--- config.mk ---
export PLATFORM = asap7
export DESIGN_NAME = execute_stage_flat
export DESIGN_NICKNAME = d
export VERILOG_FILES = /design/src/rtl/execute_stage_if.sv /design/src/rtl/execute_stage.sv /design/src/flat_wrapper.sv
export SDC_FILE = /design/constraint.sdc
export NUM_CORES = 1
export LEC_CHECK = 0
export BUFFER_PORTS_ARGS = -buffer_cell BUFx2_ASAP7_75t_R
export CORE_MARGIN = 2
export CORE_UTILIZATION = 50
export CORNER = BC
export CTS_BUF_LIST = BUFx16f_ASAP7_75t_R
export DETAILED_ROUTE_END_ITERATION = 12
export GPL_TIMING_DRIVEN = 0
export PLACE_DENSITY_LB_ADDON = 0.3
export SYNTH_ARGS = -nofsm -noshare
export SYNTH_HDL_FRONTEND = slang
export SYNTH_SLANG_ARGS = --single-unit
--- constraint.sdc ---
# times in ps, capacitances in fF
create_clock -name clk -period 440 [get_ports clk]
set_clock_uncertainty 15 [all_clocks]
set_input_delay 88 -clock clk [delete_from_list [all_inputs] [get_ports clk]]
set_output_delay 88 -clock clk [all_outputs]
set_load 3 [all_outputs]
--- src/rtl/execute_stage_if.sv ---
// Signal bundle between fetch, the execute stage, the data RAM and the redirect path.
// The execute stage uses the slave modport; the fetch/RAM side uses master.
interface execute_stage_if;
  logic [4:0] instr_in;
  logic [2:0] addr_mode_in;
  logic [7:0] data_in;
  logic [7:0] pc_in;
  logic       in_valid;
  logic       in_ready;
  logic [7:0] CPUinput;
  logic [7:0] CPUoutput;
  logic [7:0] dmem_addr;
  logic [7:0] dmem_wdata;
  logic [7:0] dmem_rdata;
  logic       dmem_re;
  logic       dmem_we;
  logic       br_taken;
  logic [7:0] br_target;
  logic [7:0] acc_out;
  logic       flag_z;
  logic       flag_c;
  logic       halted;

  modport master (
    output instr_in, addr_mode_in, data_in, pc_in, in_valid, CPUinput, dmem_rdata,
    input  in_ready, CPUoutput, dmem_addr, dmem_wdata, dmem_re, dmem_we,
           br_taken, br_target, acc_out, flag_z, flag_c, halted
  );

  modport slave (
    input  instr_in, addr_mode_in, data_in, pc_in, in_valid, CPUinput, dmem_rdata,
    output in_ready, CPUoutput, dmem_addr, dmem_wdata, dmem_re, dmem_we,
           br_taken, br_target, acc_out, flag_z, flag_c, halted
  );
endinterface

--- src/rtl/execute_stage.sv ---
// Accumulator execute stage: ALU ops with immediate/direct/indirect operands, STA,
// jumps with a one-cycle redirect pulse, port I/O and halt.
//
// state | meaning
// IDLE  | ready to accept an instruction (in_ready=1)
// WAITP | pointer read outstanding; issue the final read or the indirect write
// WAITD | operand read outstanding; execute with dmem_rdata on the next edge
// HALT  | stopped until reset
module execute_stage (
  input  logic     clk,
  input  logic     reset,
  execute_stage_if.slave bus
);
  localparam logic [4:0] OP_LDA = 5'b00001;
  localparam logic [4:0] OP_STA = 5'b00010;
  localparam logic [4:0] OP_ADD = 5'b00011;
  localparam logic [4:0] OP_SUB = 5'b00100;
  localparam logic [4:0] OP_AND = 5'b00101;
  localparam logic [4:0] OP_OR  = 5'b00110;
  localparam logic [4:0] OP_NOT = 5'b00111;
  localparam logic [4:0] OP_JMP = 5'b01000;
  localparam logic [4:0] OP_JZ  = 5'b01001;
  localparam logic [4:0] OP_JC  = 5'b01010;
  localparam logic [4:0] OP_IN  = 5'b01011;
  localparam logic [4:0] OP_OUT = 5'b01100;
  localparam logic [4:0] OP_HLT = 5'b11111;

  typedef enum logic [1:0] {
    IDLE  = 2'd0,
    WAITP = 2'd1,
    WAITD = 2'd2,
    HALT  = 2'd3
  } state_t;

  state_t     state;
  state_t     nextState;
  logic [4:0] opLat;

  logic [7:0] acc;
  logic [7:0] cpuOut;
  logic [7:0] brTarget;
  logic       flagZ;
  logic       flagC;
  logic       brTaken;
  logic       haltedReg;

  logic       accept;
  logic       isAlu;
  logic       isSta;
  logic       modeDir;
  logic       modeInd;
  logic       modePcRel;

  logic       aluFire;
  logic [4:0] aluOp;
  logic [7:0] aluOperand;
  logic [7:0] aluResult;
  logic [8:0] sum9;
  logic       noBorrow;

  logic       jumpTaken;
  logic [7:0] jumpTarget;

  assign modeDir   = (bus.addr_mode_in == 3'b001);
  assign modeInd   = (bus.addr_mode_in == 3'b010);
  assign modePcRel = (bus.addr_mode_in == 3'b011);
  assign isAlu     = bus.instr_in inside {OP_LDA, OP_ADD, OP_SUB, OP_AND, OP_OR};
  assign isSta     = (bus.instr_in == OP_STA);

  // Gating with reset keeps the handshake and strobes quiet during the reset cycle.
  assign accept = (state == IDLE) && bus.in_valid && !reset;

  always_ff @(posedge clk) begin
    if (reset) begin
      state <= IDLE;
      opLat <= '0;
    end else begin
      state <= nextState;
      if (accept) opLat <= bus.instr_in;
    end
  end

  always_comb begin
    nextState = state;
    unique case (state)
      IDLE: begin
        if (accept) begin
          if (bus.instr_in == OP_HLT)                nextState = HALT;
          else if (isAlu && modeDir)                 nextState = WAITD;
          else if ((isAlu || isSta) && modeInd)      nextState = WAITP;
          else                                       nextState = IDLE;
        end
      end
      WAITP:   nextState = (opLat == OP_STA) ? IDLE : WAITD;
      WAITD:   nextState = IDLE;
      HALT:    nextState = HALT;
      default: nextState = IDLE;
    endcase
  end

  always_comb begin
    bus.in_ready   = (state == IDLE) && !reset;
    bus.dmem_re    = 1'b0;
    bus.dmem_we    = 1'b0;
    bus.dmem_addr  = 8'h00;
    bus.dmem_wdata = 8'h00;
    unique case (state)
      IDLE: begin
        if (accept) begin
          if ((isAlu && (modeDir || modeInd)) || (isSta && modeInd)) begin
            bus.dmem_re   = 1'b1;
            bus.dmem_addr = bus.data_in;
          end else if (isSta && modeDir) begin
            bus.dmem_we    = 1'b1;
            bus.dmem_addr  = bus.data_in;
            bus.dmem_wdata = acc;
          end
        end
      end
      WAITP: begin
        // The pointer just read is the effective address of the second access.
        if (!reset) begin
          if (opLat == OP_STA) begin
            bus.dmem_we    = 1'b1;
            bus.dmem_addr  = bus.dmem_rdata;
            bus.dmem_wdata = acc;
          end else begin
            bus.dmem_re   = 1'b1;
            bus.dmem_addr = bus.dmem_rdata;
          end
        end
      end
      default: ;
    endcase
  end

  assign aluOp      = (state == WAITD) ? opLat : bus.instr_in;
  assign aluOperand = (state == WAITD) ? bus.dmem_rdata : bus.data_in;
  assign aluFire    = (state == WAITD) || (accept && isAlu && !modeDir && !modeInd);
  assign sum9       = {1'b0, acc} + {1'b0, aluOperand};
  assign noBorrow   = (acc >= aluOperand);

  always_comb begin
    aluResult = aluOperand;
    case (aluOp)
      OP_ADD:  aluResult = sum9[7:0];
      OP_SUB:  aluResult = acc - aluOperand;
      OP_AND:  aluResult = acc & aluOperand;
      OP_OR:   aluResult = acc | aluOperand;
      default: aluResult = aluOperand;
    endcase
  end

  // Conditions use the flags as registered, i.e. before this instruction's edge.
  assign jumpTarget = modePcRel ? (bus.pc_in + bus.data_in) : bus.data_in;
  assign jumpTaken  = accept && ((bus.instr_in == OP_JMP) ||
                                 ((bus.instr_in == OP_JZ) && flagZ) ||
                                 ((bus.instr_in == OP_JC) && flagC));

  always_ff @(posedge clk) begin
    if (reset) begin
      acc       <= 8'h00;
      cpuOut    <= 8'h00;
      flagZ     <= 1'b0;
      flagC     <= 1'b0;
      brTaken   <= 1'b0;
      brTarget  <= 8'h00;
      haltedReg <= 1'b0;
    end else begin
      brTaken <= jumpTaken;
      if (jumpTaken) brTarget <= jumpTarget;
      if (aluFire) begin
        acc   <= aluResult;
        flagZ <= (aluResult == 8'h00);
        if (aluOp == OP_ADD)      flagC <= sum9[8];
        else if (aluOp == OP_SUB) flagC <= noBorrow;
      end
      if (accept) begin
        case (bus.instr_in)
          OP_NOT: begin
            acc   <= ~acc;
            flagZ <= (acc == 8'hFF);
          end
          OP_IN: begin
            acc   <= bus.CPUinput;
            flagZ <= (bus.CPUinput == 8'h00);
          end
          OP_OUT:  cpuOut    <= acc;
          OP_HLT:  haltedReg <= 1'b1;
          default: ;
        endcase
      end
    end
  end

  assign bus.acc_out   = acc;
  assign bus.CPUoutput = cpuOut;
  assign bus.flag_z    = flagZ;
  assign bus.flag_c    = flagC;
  assign bus.br_taken  = brTaken;
  assign bus.br_target = brTarget;
  assign bus.halted    = haltedReg;
endmodule
--- src/flat_wrapper.sv ---
// flat-port wrapper written by rule: the top's interface ports become plain ports
module execute_stage_flat 
  (clk, reset, bus_instr_in, bus_addr_mode_in, bus_data_in, bus_pc_in, bus_in_valid, bus_CPUinput, bus_dmem_rdata, bus_in_ready, bus_CPUoutput, bus_dmem_addr, bus_dmem_wdata, bus_dmem_re, bus_dmem_we, bus_br_taken, bus_br_target, bus_acc_out, bus_flag_z, bus_flag_c, bus_halted);
  execute_stage_if bus_i ();
  input  logic clk;
  input  logic reset;
  input wire logic [$bits(bus_i.instr_in)-1:0] bus_instr_in;
  input wire logic [$bits(bus_i.addr_mode_in)-1:0] bus_addr_mode_in;
  input wire logic [$bits(bus_i.data_in)-1:0] bus_data_in;
  input wire logic [$bits(bus_i.pc_in)-1:0] bus_pc_in;
  input wire logic [$bits(bus_i.in_valid)-1:0] bus_in_valid;
  input wire logic [$bits(bus_i.CPUinput)-1:0] bus_CPUinput;
  input wire logic [$bits(bus_i.dmem_rdata)-1:0] bus_dmem_rdata;
  output wire logic [$bits(bus_i.in_ready)-1:0] bus_in_ready;
  output wire logic [$bits(bus_i.CPUoutput)-1:0] bus_CPUoutput;
  output wire logic [$bits(bus_i.dmem_addr)-1:0] bus_dmem_addr;
  output wire logic [$bits(bus_i.dmem_wdata)-1:0] bus_dmem_wdata;
  output wire logic [$bits(bus_i.dmem_re)-1:0] bus_dmem_re;
  output wire logic [$bits(bus_i.dmem_we)-1:0] bus_dmem_we;
  output wire logic [$bits(bus_i.br_taken)-1:0] bus_br_taken;
  output wire logic [$bits(bus_i.br_target)-1:0] bus_br_target;
  output wire logic [$bits(bus_i.acc_out)-1:0] bus_acc_out;
  output wire logic [$bits(bus_i.flag_z)-1:0] bus_flag_z;
  output wire logic [$bits(bus_i.flag_c)-1:0] bus_flag_c;
  output wire logic [$bits(bus_i.halted)-1:0] bus_halted;
  assign bus_i.instr_in = bus_instr_in;
  assign bus_i.addr_mode_in = bus_addr_mode_in;
  assign bus_i.data_in = bus_data_in;
  assign bus_i.pc_in = bus_pc_in;
  assign bus_i.in_valid = bus_in_valid;
  assign bus_i.CPUinput = bus_CPUinput;
  assign bus_i.dmem_rdata = bus_dmem_rdata;
  assign bus_in_ready = bus_i.in_ready;
  assign bus_CPUoutput = bus_i.CPUoutput;
  assign bus_dmem_addr = bus_i.dmem_addr;
  assign bus_dmem_wdata = bus_i.dmem_wdata;
  assign bus_dmem_re = bus_i.dmem_re;
  assign bus_dmem_we = bus_i.dmem_we;
  assign bus_br_taken = bus_i.br_taken;
  assign bus_br_target = bus_i.br_target;
  assign bus_acc_out = bus_i.acc_out;
  assign bus_flag_z = bus_i.flag_z;
  assign bus_flag_c = bus_i.flag_c;
  assign bus_halted = bus_i.halted;
  execute_stage u_core (.clk(clk), .reset(reset), .bus(bus_i));
endmodule
* Yosys cells after proc, flatten, opt, wreduce, memory -nomap -nowiden
Index checks and enable logic that the tools add are counted.
** Storage, ports and cells
- Flip-flop bits (word level) :: 35
- Bits in latches :: 0
- Memory bits (writable) :: 0
- Memory bits (read-only) :: 0
- Input port bits :: 43
- Output and inout bits :: 47
- Word-level logic and storage cells :: 113
- Memories kept :: 0
** Operators by class
- $add $sub $neg :: 3
- Multiply operators :: 0
- Div/mod/pow operators :: 0
- Magnitude comparators :: 1
- Equality and inequality tests :: 26
- Shifts and indexed selects :: 0
- Muxes and demuxes :: 40
- Bitwise logic cells :: 3
- Reduce and logical (&&, ||, !) cells :: 31
** Operators by type and width (count)
- $mux 8 :: 13
- $pmux 8 s2 :: 3
- $eq 5x3->1 const B :: 7
- $pmux 8 s4 :: 1
- $eq 5x4->1 const B :: 5
- $eq 5x2->1 const B :: 4
- $logic_not 8->1 :: 2
- $logic_and 1x1->1 :: 14
- $mux 1 :: 14
- $add 8x8->9 :: 1
- $add 8x8->8 :: 1
- $and 8x8->8 :: 1
- $eq 8x8->1 const B :: 1
- $ge 8x8->1 :: 1
- $mux 2 :: 4
- $not 8->8 :: 1
- $or 8x8->8 :: 1
- $pmux 2 s4 :: 1
- $sub 8x8->8 :: 1
- $eq 3x2->1 const B :: 2
- $logic_or 1x1->1 :: 6
- $pmux 1 s2 :: 3
- $reduce_and 2->1 :: 3
- $eq 5x1->1 const B :: 1
- 10 further kinds :: 13

* Depth between registers and ports, before layout
Gate-level depths: netlist (run 1).
- Depth in word-level cells :: 10
- Mapped depth :: 18

* Worst setup path after synthesis (run 1)
Ideal clock, no wire load.
- Path kind :: input port to flip-flop
- From :: in bus_dmem_rdata[1]
- To :: reg u_core.acc[7] (netlist: u_core.bus.acc_out[7])
- Library setup time :: 15.0 ps
- Arrival :: 394.0 ps
- Setup slack :: 15.9 ps
- Stages on the path :: 15
- Path buffers :: 1
- Cell sequence :: AND3x1 -> AO21x1 -> BUFx2 -> FAx1 -> INVx1 -> FAx1 -> INVx1 -> OR4x1 -> AND3x1 -> AO222x2 -> OR5x1 -> AND5x1 -> NAND2x1 -> AO32x1 -> AND2x2
** Between the ends
- Word-level cells in the longest chain between the ends :: 6
- Elaborated cells on any way between the ends :: 7
** Ends and longest elaborated chain
- start, declared :: RTL line flat_wrapper.sv:13 : input wire logic [$bits(bus_i.dmem_rdata)-1:0] bus_dmem_rdata;
- $mux 8 (*) :: RTL line execute_stage.sv:138 : assign aluOperand = (state == WAITD) ? bus.dmem_rdata : bus.data_in;
- $sub 8x8->8 / $add 8x8->9 (equally long branches) :: RTL line execute_stage.sv:147, execute_stage.sv:140
- $pmux 8 s4 (*) :: RTL line execute_stage.sv:145 : case (aluOp)
- $mux 8 (*) :: RTL line execute_stage.sv:172 : if (aluFire) begin
- $pmux 8 s2 :: RTL line execute_stage.sv:179 : case (bus.instr_in)
- $mux 8 (*) :: RTL line execute_stage.sv:178 : if (accept) begin
- end signal, assigned :: RTL line execute_stage.sv:173 : acc <= aluResult;
- end signal, assigned :: RTL line execute_stage.sv:181 : acc <= ~acc;
- end signal, assigned :: RTL line execute_stage.sv:185 : acc <= bus.CPUinput;
- end, declared :: RTL line execute_stage.sv:39 : logic [7:0] acc;
Every way passes the cells marked *; elsewhere a longest branch is shown, timed or not.
A chain may end at the register's enable or synchronous reset.

* Final worst setup path (run 1)
- From :: reg u_core.state[1]
- To :: reg u_core.acc[5] (netlist: u_core.bus.acc_out[5])
** Between the ends
- Word-level cells in the longest chain between the ends :: 10
- Elaborated cells on any way between the ends :: 22
** Ends and longest elaborated chain
- start, declared :: RTL line execute_stage.sv:35 : state_t state;
- start signal, assigned :: RTL line execute_stage.sv:78 : state <= nextState;
- parallel branches: the longest is 9 deep, another holds $sub 8x8->8
- $mux 8 (*) :: RTL line execute_stage.sv:178
Every way passes the cells marked *.

==> summary.txt, run 1 <==
Final layout
  • Share of layout cells above drive strength 1: 42.1%
  • Fillers: 638
  • # nets final: 637
  • Fin cells: ~660
  • Syn-to-layout area delta: 18.5%
  • Antenna diodes: 0

Synthesis
  • Avg Cell Area, Syn: 0.117 um^2
  • Asr flop ratio synth: 0%
  • Distinct cells, synth: 46
  • Post-Syn Area: approximately 57 um^2
  • Syn nets: 542
  • Seq/Total Area, Yosys: 17.8%
  • Cells after Synth: 489
  • Synth Warn #: 1
  • Synth Register Bits: 35
  • Ys flop type: DFFHQNx1

CTS
  • Worst-skew pair later-pin latency: 33 ps
  • Clk slew on worst S/H paths: 10 ps
  • CTS Buf Count: 5
  • CTS root buf: BUFx16f
  • CTS Buffer Depth: 2
  • CTS HTree Levels: 2
  • CTS Sinks: 35
  • CTS tree: built

Flow run
  • Max_cap viols: 0

Drt
  • Routed wire length: 1.61 mm
  • Drt pass-1 iters: 4
  • Total number of vias: between 5000 and 6000
  • Wire per inst: 2.42 um
  • M2 WL: 548 um
  • Routed wl M3: 757 um
  • Remaining DRCs: 0
  • Initial DRC count: roughly 150
  • M4 WL post-DR: around 230 um
  • Vias per Instance: 7.95
  • Antenna viol nets, final: 0

Floorplan
  • Initial Utilization: 51.3%
  • Chip Width: 14.7 um
  • I/O pin cnt: 90
  • Die ar.: ~220 um^2
  • Rows: 39
  • Core Box Area: between 100 and 150 um^2
  • Die H: 14.7 um

Critical path
  • Worst Setup End Kind: flip-flop
  • Reg2reg path depth: 18
  • CP startpoint kind: flip-flop
  • Arr. time, crit path: 436 ps
  • CP Max Fanout: 10
  • Worst EP required: 454 ps
  • Reg2Reg Capture Point: u_core.bus.acc_out[5]
  • CP Class: reg2reg
  • Worst r2r src: u_core.state[1]
  • R2R Setup Slk: 17 ps

Power and ir drop
  • Peak supply drop: 3500 uV
  • Power per cell area: around 6400 mW/mm^2
  • Total power: ~430 uW
  • Leakage: 46.2 nW

Min path
  • WHS Endpoint: u_core.bus.br_target[5]
  • Min-Delay Path Class: reg2reg
  • Hold Crit Start: u_core.bus.br_target[5]
  • Hold Path Depth: 1

Place
  • IO Port Bufs: 87
  • Post-DP HPWL: 1.31 mm
  • Total placed cells including tap cells: 654
  • RePlAce Congestion: 0.630

GRT
  • Number of global-route vias before repair: just under 5000
  • First-pass GRT wire length: 2.47 mm
  • Total gr overflow: 0
  • Largest net degree at the start of global routing: 14
  • GRT Overall Usage: a little under 9%

Timing
  • F_max: 2370 MHz
  • Setup violations, final: 0
  • Period utilization: 96.0%
  • RSZ-0062 raised after global routing: false
  • Final min period: 423 ps
  • Normalized max-slew margin: 75.1%
  • Slew Viols, Final: 0
  • Worst slew pin tran: 79.6 ps
  • Final hold vios: 0

Outcome
  • Outcome: complete, no violations
[cells in the mapped netlist (10+ instances only)]
library cell,instances,area (um^2)
AND2x2,19,1.66
AND3x1,15,1.31
AND4x1,11,1.12
AO21x1,28,2.45
AO22x1,11,1.44
AO32x1,20,2.33
BUFx2,23,1.68
DFFHQNx1,35,10.2
FAx1,10,2.04
INVx1,63,2.76
NAND2x1,34,2.97
NOR2x1,22,1.92
OA211x2,29,3.38
OA21x2,14,1.43
OR3x1,22,1.92
OR4x1,15,1.53
XNOR2x2,11,1.76
[per-layer routing]
layer	GRT usage, %	part of all wire, %
M6	0	0
M3	17.8	47
M4	3.62	14
M2	19.1	34
M7	0	0
M5	2.14	4.3
[where the power goes]
group	switching (mW)	internal (mW)
logic	0.0727	0.0617
registers	0.00304	0.126
clock network	0.0625	0.108
total	0.138	0.296
[final cells by class]
class	instances	area, um^2	share of cell area [%]
sequential	35	10.2	15.0
clock inverter	3	0.292	0.428
tap	78	2.27	3.34
clock buffer	5	1.60	2.36
multi-input combinational	355	41.3	60.7
inverter	67	3.12	4.58
timing repair buffer	88	6.43	9.45
buffer	32	2.81	4.13
[repair_timing]
item / CTS / global route
setup buffers: 0 / 1
hold buffers: 0 / 0
gates resized for setup: 0 / 1
endpoints found under the setup margin: 0 / 2
[cells by family after synthesis]
group / after synthesis / share of synthesized area (%)
AO/OA/AOI/OAI: 158 / 35.1
XOR/XNOR: 18 / 5.05
adder cells (fa/ha/maj): 15 / 4.70
buffers and inverters: 99 / 10.3
flip-flops: 35 / 17.8
AND/OR/NAND/NOR: 164 / 27.1
[how the worst max path moves through the flow]
stage / start / endpoint / slack [ps] / cells past startpoint
after floorplan: bus_dmem_rdata[1] / u_core.bus.acc_out[7] / 16 / 15
after global placement: bus_dmem_rdata[1] / u_core.bus.acc_out[7] / -17 / 16
after detailed placement: bus_dmem_rdata[1] / u_core.bus.acc_out[7] / -20 / 16
after CTS: u_core.state[1] / u_core.bus.acc_out[7] / 6 / 17
after global routing: u_core.state[1] / u_core.bus.acc_out[5] / 7 / 18
final: u_core.state[1] / u_core.bus.acc_out[5] / 17 / 18
[critical path, stage by stage, from the launching register on]
cell      delay (ps)
DFFHQNx1          37
BUFx6f            19
INVx8             10
BUFx12f           15
AND3x1            22
NOR2x1            20
NOR2x1            15
FAx1              18
INVx2             17
FAx1              20
BUFx3             20
OR4x1             31
NAND3x1           19
AND3x1            22
MAJx2             18
XOR2x2            19
AO222x2           32
AO221x1           23
AO32x1            21
[metrics by stage]
step / area (um^2) / setup TNS [ps] / hold slack, ps / util [%] / worst slack [ps]
finish: 68.1 / 0 / 25.7 / 60.8 / 17.4
detailed placement: 66.1 / -34.2 / 25.1 / 59.0 / -19.6
floorplan: 57.4 / 0 / 24.0 / - / 15.9
global route: 68.1 / 0 / 26.8 / 60.8 / 6.56
global placement: 66.1 / -25.7 / 25.5 / 59.0 / -16.9
CTS: 68.0 / 0 / 26.0 / 60.7 / 6.05
[placed cells by master (no fill, tap or decap), types with 7 or more instances in the layout]
master	count
AO32x1	20
INVx1	62
AOI21x1	8
XNOR2x2	11
AND3x1	15
NOR2x1	22
AO22x1	11
OA211x2	29
AO21x1	28
AND5x1	7
AO211x2	8
OAI21x1	9
BUFx2	110
OR2x2	8
OA21x2	14
FAx1	10
AOI211x1	9
NAND2x1	34
AND2x2	19
OR3x1	22
AND4x1	11
DFFHQNx1	35
OR4x1	15
[state kept, by name, indices dropped and copies added (netlist names)]
name and cells:
u_core.bus.CPUoutput 8, u_core.bus.acc_out 8, u_core.bus.br_taken 1, u_core.bus.br_target 8, u_core.bus.flag_c 1, u_core.bus.flag_z 1
u_core.bus.halted 1, u_core.opLat 5, u_core.state 2
Note: power is estimated with default switching activity, not from simulation.
==> inputs of run 2 (changes only) <==
- clock period: 440 -> 433 ps (I/O delays scaled with it)
==> summary.txt, run 2 (same netlist as run 1, synthesis figures left out) <==
Min path
  • Min-Delay Path Class: reg2reg

Critical path
  • CP delay by family, top: simple AND/OR/NAND/NOR gates
  • Crit path max-delay cell type: DFFHQNx1
  • Worst path cell trace: BUFx6f -> INVx8 -> BUFx12f -> AND3x1 -> NOR2x1 -> NOR2x1 -> FAx1 -> INVx2 -> FAx1 -> BUFx3 -> OR4x1 -> NAND3x1 -> AND3x1 -> MAJx2 -> XOR2x2 -> AO222x2 -> AO221x1 -> AO32x1
  • Arr. time, crit path: 432 ps (-4 ps)
  • Worst Setup End Kind: flip-flop
  • CP max stage delay: 37 ps (about the same)
  • CP startpoint kind: flip-flop
  • CP Class: reg2reg
  • R2R Setup Slk: 15 ps (-3 ps)
  • Crit path buffers/inverters: 5 (unchanged)
  • CP Max Fanout: 10 (unchanged)
  • Worst EP required: 447 ps (-7 ps)

Drt
  • Remaining DRCs: 0 (unchanged)
  • Wire per inst: 2.42 um (about the same)
  • Vias per Instance: 7.95 (about the same)
  • Routed wire length: 1.61 mm (+0.31%)
  • Total number of vias: 5289 (+0.28%)
  • Initial DRC count: 187 (+23%)
  • Antenna viol nets, final: 0 (unchanged)
  • Drt pass-1 iters: 4 (unchanged)

Final layout
  • Commonest non-fill, non-tap cell in the layout: BUFx2
  • Fin cells: 665 (+0.30%)
  • Fin util: 61.0% (+0.21 points)
  • Antenna diodes: 0 (unchanged)
  • Register area: 10.2 um^2 (unchanged)
  • Commonest non-fill, non-tap cells in the layout: BUFx2 (110), INVx1 (62), DFFHQNx1 (35), NAND2x1 (33), OA211x2 (29)
  • # nets final: 639 (+0.31%)
  • Syn-to-layout area delta: 18.9%
  • Post-route cell area: 68.3 um^2 (+0.34%)
  • Fillers: 637 (-0.16%)
  • Multi-input logic area: 41.4 um^2 (+0.14%)
  • Share of layout cells above drive strength 1: 42.4% (+0.37 points)

Place
  • Total placed cells including tap cells: 654 (unchanged)
  • IO Port Bufs: 87 (unchanged)
  • Post-DP HPWL: 1.31 mm (unchanged)
  • RePlAce Congestion: 0.630 (unchanged)
  • Placed inst area: 66.1 um^2 (unchanged)
  • Pre-CTS WS: -25.2 ps (-5.60 ps)

Timing
  • Setup violations, final: 0 (unchanged)
  • Setup slack after layout: 14.6 ps (-2.86 ps)
  • Worst slew pin tran: 78.2 ps (-1.36 ps)
  • Slew Viols, Final: 0 (unchanged)
  • Normalized max-slew margin: 75.6% (+0.42 points)
  • WHS: 25.7 ps (-0.0236 ps)
  • F_max: 2390 MHz (+0.99%)
  • Final min period: 418 ps (-4.14 ps)
  • RSZ-0062 raised after global routing: false
  • Period utilization: 96.6% (+0.60 points)
  • Setup TNS: 0 ps (unchanged)
  • Final hold vios: 0 (unchanged)

GRT
  • GR Util M3: 17.8% (unchanged)
  • First-pass GRT wire length: 2.47 mm (unchanged)
  • Number of global-route vias before repair: 4845 (unchanged)
  • Largest net degree at the start of global routing: 14 (unchanged)
  • Total gr overflow: 0 (unchanged)
  • M2 usage: 19.1% (unchanged)
  • Busiest grt layer: M2
  • GRT Overall Usage: 8.78% (unchanged)
  • M4 Use GR: 3.62% (unchanged)

CTS
  • CTS root buf: BUFx16f
  • Clk slew on worst S/H paths: 10 ps (about the same)
  • Worst-skew pair later-pin latency: 33 ps (about the same)
  • CTS Buffer Depth: 2 (unchanged)
  • Cts hold-fix bufs: 0 (unchanged)
  • CTS HTree Levels: 2 (unchanged)
  • CTS Buf Count: 5 (unchanged)
  • CTS tree: built
  • CTS Sinks: 35 (unchanged)

Power and ir drop
  • Power per cell area: 6460 mW/mm^2 (+1.3%)
  • Clk pwr share: 39.2% (-0.2 points)
  • Switch share: 31.7% (-0.097 points)
  • Combinational cell fraction of total power: 31.1% (about the same)
  • Total power: 441 uW (+1.6%)
  • Seq pwr share: 29.7% (about the same)
  • Leakage: 46.5 nW (+0.58%)
  • P_int: 301 uW (+1.8%)
  • Peak supply drop: 3520 uV (+0.76%)
  • Net switching power: 140 uW (+1.3%)

Floorplan
  • Rows: 39 (unchanged)
  • Die H: 14.7 um (unchanged)
  • Core Box Area: 112 um^2 (unchanged)
  • Die ar.: 217 um^2 (unchanged)
  • Initial Utilization: 51.3% (unchanged)
  • I/O pin cnt: 90 (unchanged)
  • Chip Width: 14.7 um (unchanged)

Outcome
  • Outcome: complete, no violations

Flow run
  • Max_cap viols: 0 (unchanged)
==> run 2: cell types whose count changed in the layout (fill, tap and decap cells not counted) <==
cell,previous run,this run
BUFx3,5,7
NAND2x1,34,33
NAND2x2,1,2
==> run 2: layout make-up <==
cell class	count	share of cell area (%)
Multi-Input combinational cell	355	60.6
Clock buffer	5	2.35
Buffer	32	4.12
Timing Repair Buffer	90	9.67
Clock inverter	3	0.427
Tap cell	78	3.33
Inverter	67	4.57
Sequential cell	35	14.9
==> run 2: timing repair <==
item | CTS | global route
endpoints found under the setup margin | 1 | 3
setup buffers | 0 | 3
gates resized for setup | 0 | 2
pin swaps | 1 | 2
==> run 2: routing by layer <==
metal	vias to the layer above	wire (um)
M3	447	763
M1	1961	-
M2	2816	540
M6	0	2
M5	2	65
M4	63	238
M7	-	0
==> run 2: power groups by stage <==
stage               sequential, mW  combinational (mW)  clock (mW)
floorplan                    0.134               0.107           0
global placement             0.134               0.134           0
detailed placement           0.134               0.135           0
CTS                          0.131               0.135       0.174
global route                 0.131               0.142       0.178
finish                       0.131               0.137       0.173
==> run 2: final timing paths <==
| path | from | to | depth (start not counted) |
|---|---|---|---|
| setup / recovery | u_core.state[1] | u_core.bus.acc_out[5] | 18 |
| hold / removal | u_core.bus.br_target[5] | u_core.bus.br_target[5] | 1 |
| setup reg to reg | u_core.state[1] | u_core.bus.acc_out[5] | 18 |
| hold reg to reg | u_core.bus.br_target[5] | u_core.bus.br_target[5] | 1 |
==> inputs of run 3 (changes only) <==
- CORE_MARGIN: 2 -> 1
- CORE_UTILIZATION: 50 -> 30
==> summary.txt, run 3 (same netlist as run 1, synthesis figures left out) <==
Final layout
  • Syn-to-layout area delta: 19.9%
  • # nets final: 640 (+0.16%)
  • Commonest non-fill, non-tap cell in the layout: BUFx2
  • Post-route cell area: 68.9 um^2 (+0.90%)
  • Fin cells: 688 (+3.5%)
  • Share of layout cells above drive strength 1: 42.3% (-0.072 points)
  • Antenna diodes: 0 (unchanged)
  • Commonest non-fill, non-tap cells in the layout: BUFx2 (110), INVx1 (62), DFFHQNx1 (35), NAND2x1 (34), OA211x2 (29)

Critical path
  • CP Max Fanout: 10 (unchanged)
  • Reg2reg path depth: 18 (unchanged)
  • Worst EP required: 442 ps (-4 ps)
  • Worst Setup End Kind: flip-flop
  • CP startpoint kind: flip-flop
  • CP Class: reg2reg
  • Arr. time, crit path: 429 ps (-3 ps)

Floorplan
  • Rows: 50 (+28%)
  • Initial Utilization: 30.9% (-20 points)
  • Die ar.: 251 um^2 (+16%)
  • Core Box Area: 186 um^2 (+66%)
  • Die H: 15.8 um (+7.6%)
  • I/O pin cnt: 90 (unchanged)
  • Chip Width: 15.8 um (+7.6%)

Drt
  • Initial DRC count: 166 (-11%)
  • Remaining DRCs: 0 (unchanged)
  • Routed wl M3: 816 um (+6.9%)
  • M4 WL post-DR: 163 um (-32%)
  • Wire per inst: 2.44 um (+0.86%)
  • M2 WL: 635 um (+18%)
  • Total number of vias: 5239 (-0.95%)
  • Vias per Instance: 7.61 (-4.3%)
  • Antenna viol nets, final: 0 (unchanged)
  • Drt pass-1 iters: 4 (unchanged)
  • Routed wire length: 1.68 mm (+4.3%)

Timing
  • Final hold vios: 0 (unchanged)
  • Setup TNS: 0 ps (unchanged)
  • Period utilization: 96.8% (+0.18 points)
  • Normalized max-slew margin: 75.4% (-0.21 points)
  • Final min period: 419 ps (+0.772 ps)
  • F_max: 2390 MHz (-0.18%)
  • RSZ-0062 raised after global routing: false
  • Setup slack after layout: 13.8 ps (-0.772 ps)
  • Slew Viols, Final: 0 (unchanged)
  • Setup violations, final: 0 (unchanged)
  • Worst slew pin tran: 78.9 ps (+0.665 ps)

CTS
  • CTS root buf: BUFx16f
  • Cts hold-fix bufs: 0 (unchanged)
  • CTS Buffer Depth: 2 (unchanged)
  • CTS HTree Levels: 2 (unchanged)
  • CTS tree: built
  • Worst-skew pair later-pin latency: 33 ps (about the same)
  • CTS Sinks: 35 (unchanged)
  • CTS Buf Count: 5 (unchanged)
  • Clk slew on worst S/H paths: 9 ps (about the same)

Min path
  • Min-Delay Path Class: reg2reg
  • Hold Path Depth: 1 (unchanged)

Power and ir drop
  • Net switching power: 138 uW (-1.8%)
  • Seq pwr share: 30.0% (+0.3 points)
  • Power per cell area: 6350 mW/mm^2 (-1.7%)
  • Leakage: 46.4 nW (about the same)
  • Switch share: 31.4% (-0.31 points)
  • Combinational cell fraction of total power: 31.5% (+0.4 points)
  • Clk pwr share: 38.5% (-0.7 points)
  • Total power: 438 uW (-0.83%)
  • P_int: 300 uW (-0.38%)
  • Peak supply drop: 2170 uV (-38%)

GRT
  • GRT Overall Usage: 8.09% (-0.69 points)
  • Total gr overflow: 0 (unchanged)
  • First-pass GRT wire length: 2.53 mm (+2.4%)
  • Largest net degree at the start of global routing: 13 (-1)
  • Number of global-route vias before repair: 4847 (+0.041%)

Flow run
  • Max_cap viols: 0 (unchanged)

Place
  • Placed inst area: 66.7 um^2 (+0.97%)
  • RePlAce Congestion: 0.595 (-5.6%)
  • Total placed cells including tap cells: 676 (+3.4%)
  • IO Port Bufs: 87 (unchanged)
  • Pre-CTS WS: -28.7 ps (-3.55 ps)
  • Post-DP HPWL: 1.37 mm (+4.7%)

Outcome
  • Outcome: complete, no violations
## run 3: changes by cell type in the layout (fill, tap and decap cells not counted), sizes merged
cell	delta
BUF	+1
## run 3: area by class of cell
type	count	area (um^2)
well taps	100	2.92
clock inverters	3	0.233
clock buffers	5	1.60
flip-flops and latches	35	10.2
fillers	943	117
inverters	67	3.12
multi-input cells	355	41.3
plain buffers	32	2.81
repair buffers	91	6.69
## run 3: worst paths after layout
path	slack [ps]	startpoint	end
worst min-delay path	26	u_core.bus.br_target[1]	u_core.bus.br_target[1]
worst max register to register	14	u_core.state[1]	u_core.bus.acc_out[7]
worst min register to register	26	u_core.bus.br_target[1]	u_core.bus.br_target[1]
worst max-delay path	14	u_core.state[1]	u_core.bus.acc_out[7]
## run 3: power groups by stage
stage | registers [mW] | logic (mW) | clock network [mW]
2_1_floorplan | 0.134 | 0.107 | 0
3_5_place_dp | 0.134 | 0.136 | 0
3_3_place_gp | 0.134 | 0.136 | 0
6_report | 0.131 | 0.138 | 0.168
4_1_cts | 0.131 | 0.137 | 0.170
5_1_grt | 0.131 | 0.143 | 0.174
## run 3: per-layer routing
layer	up-vias	track usage [%]	share of wire, %
M6	0	0	0
M3	356	16.4	49
M5	0	2.20	3.9
M2	2859	17.9	38
M7	-	0	0
M1	1965	-	-
M4	59	2.78	9.7
## run 3: repair_timing
action	in CTS	in global routing
resized for setup	0	1
pin swaps	1	2
endpoints found under the setup margin	1	2
setup buffers	1	3
## run 3: worst max-delay path, cell delays in order, from the launching register on
cell and delay, ps:
DFFHQNx1 38, BUFx6f 18, INVx8 9, BUFx12f 15
AND3x1 15, NOR2x1 19, NOR2x1 17, FAx1 24
INVx2 12, FAx1 28, INVx1 17, OR4x1 33
AND3x1 15, AO222x2 30, OR5x1 33, AND5x1 19
NAND2x1 9, AO32x1 19, AND2x2 15
## run 3: through the flow
| stage | util [%] | hold WS (ps) |
|---|---|---|
| 2_1_floorplan | - | 24.0 |
| 3_3_place_gp | 35.9 | 25.6 |
| 3_5_place_dp | 35.9 | 25.3 |
| 4_1_cts | 36.9 | 26.1 |
| 5_1_grt | 37.1 | 27.6 |
| 6_report | 37.1 | 25.8 |
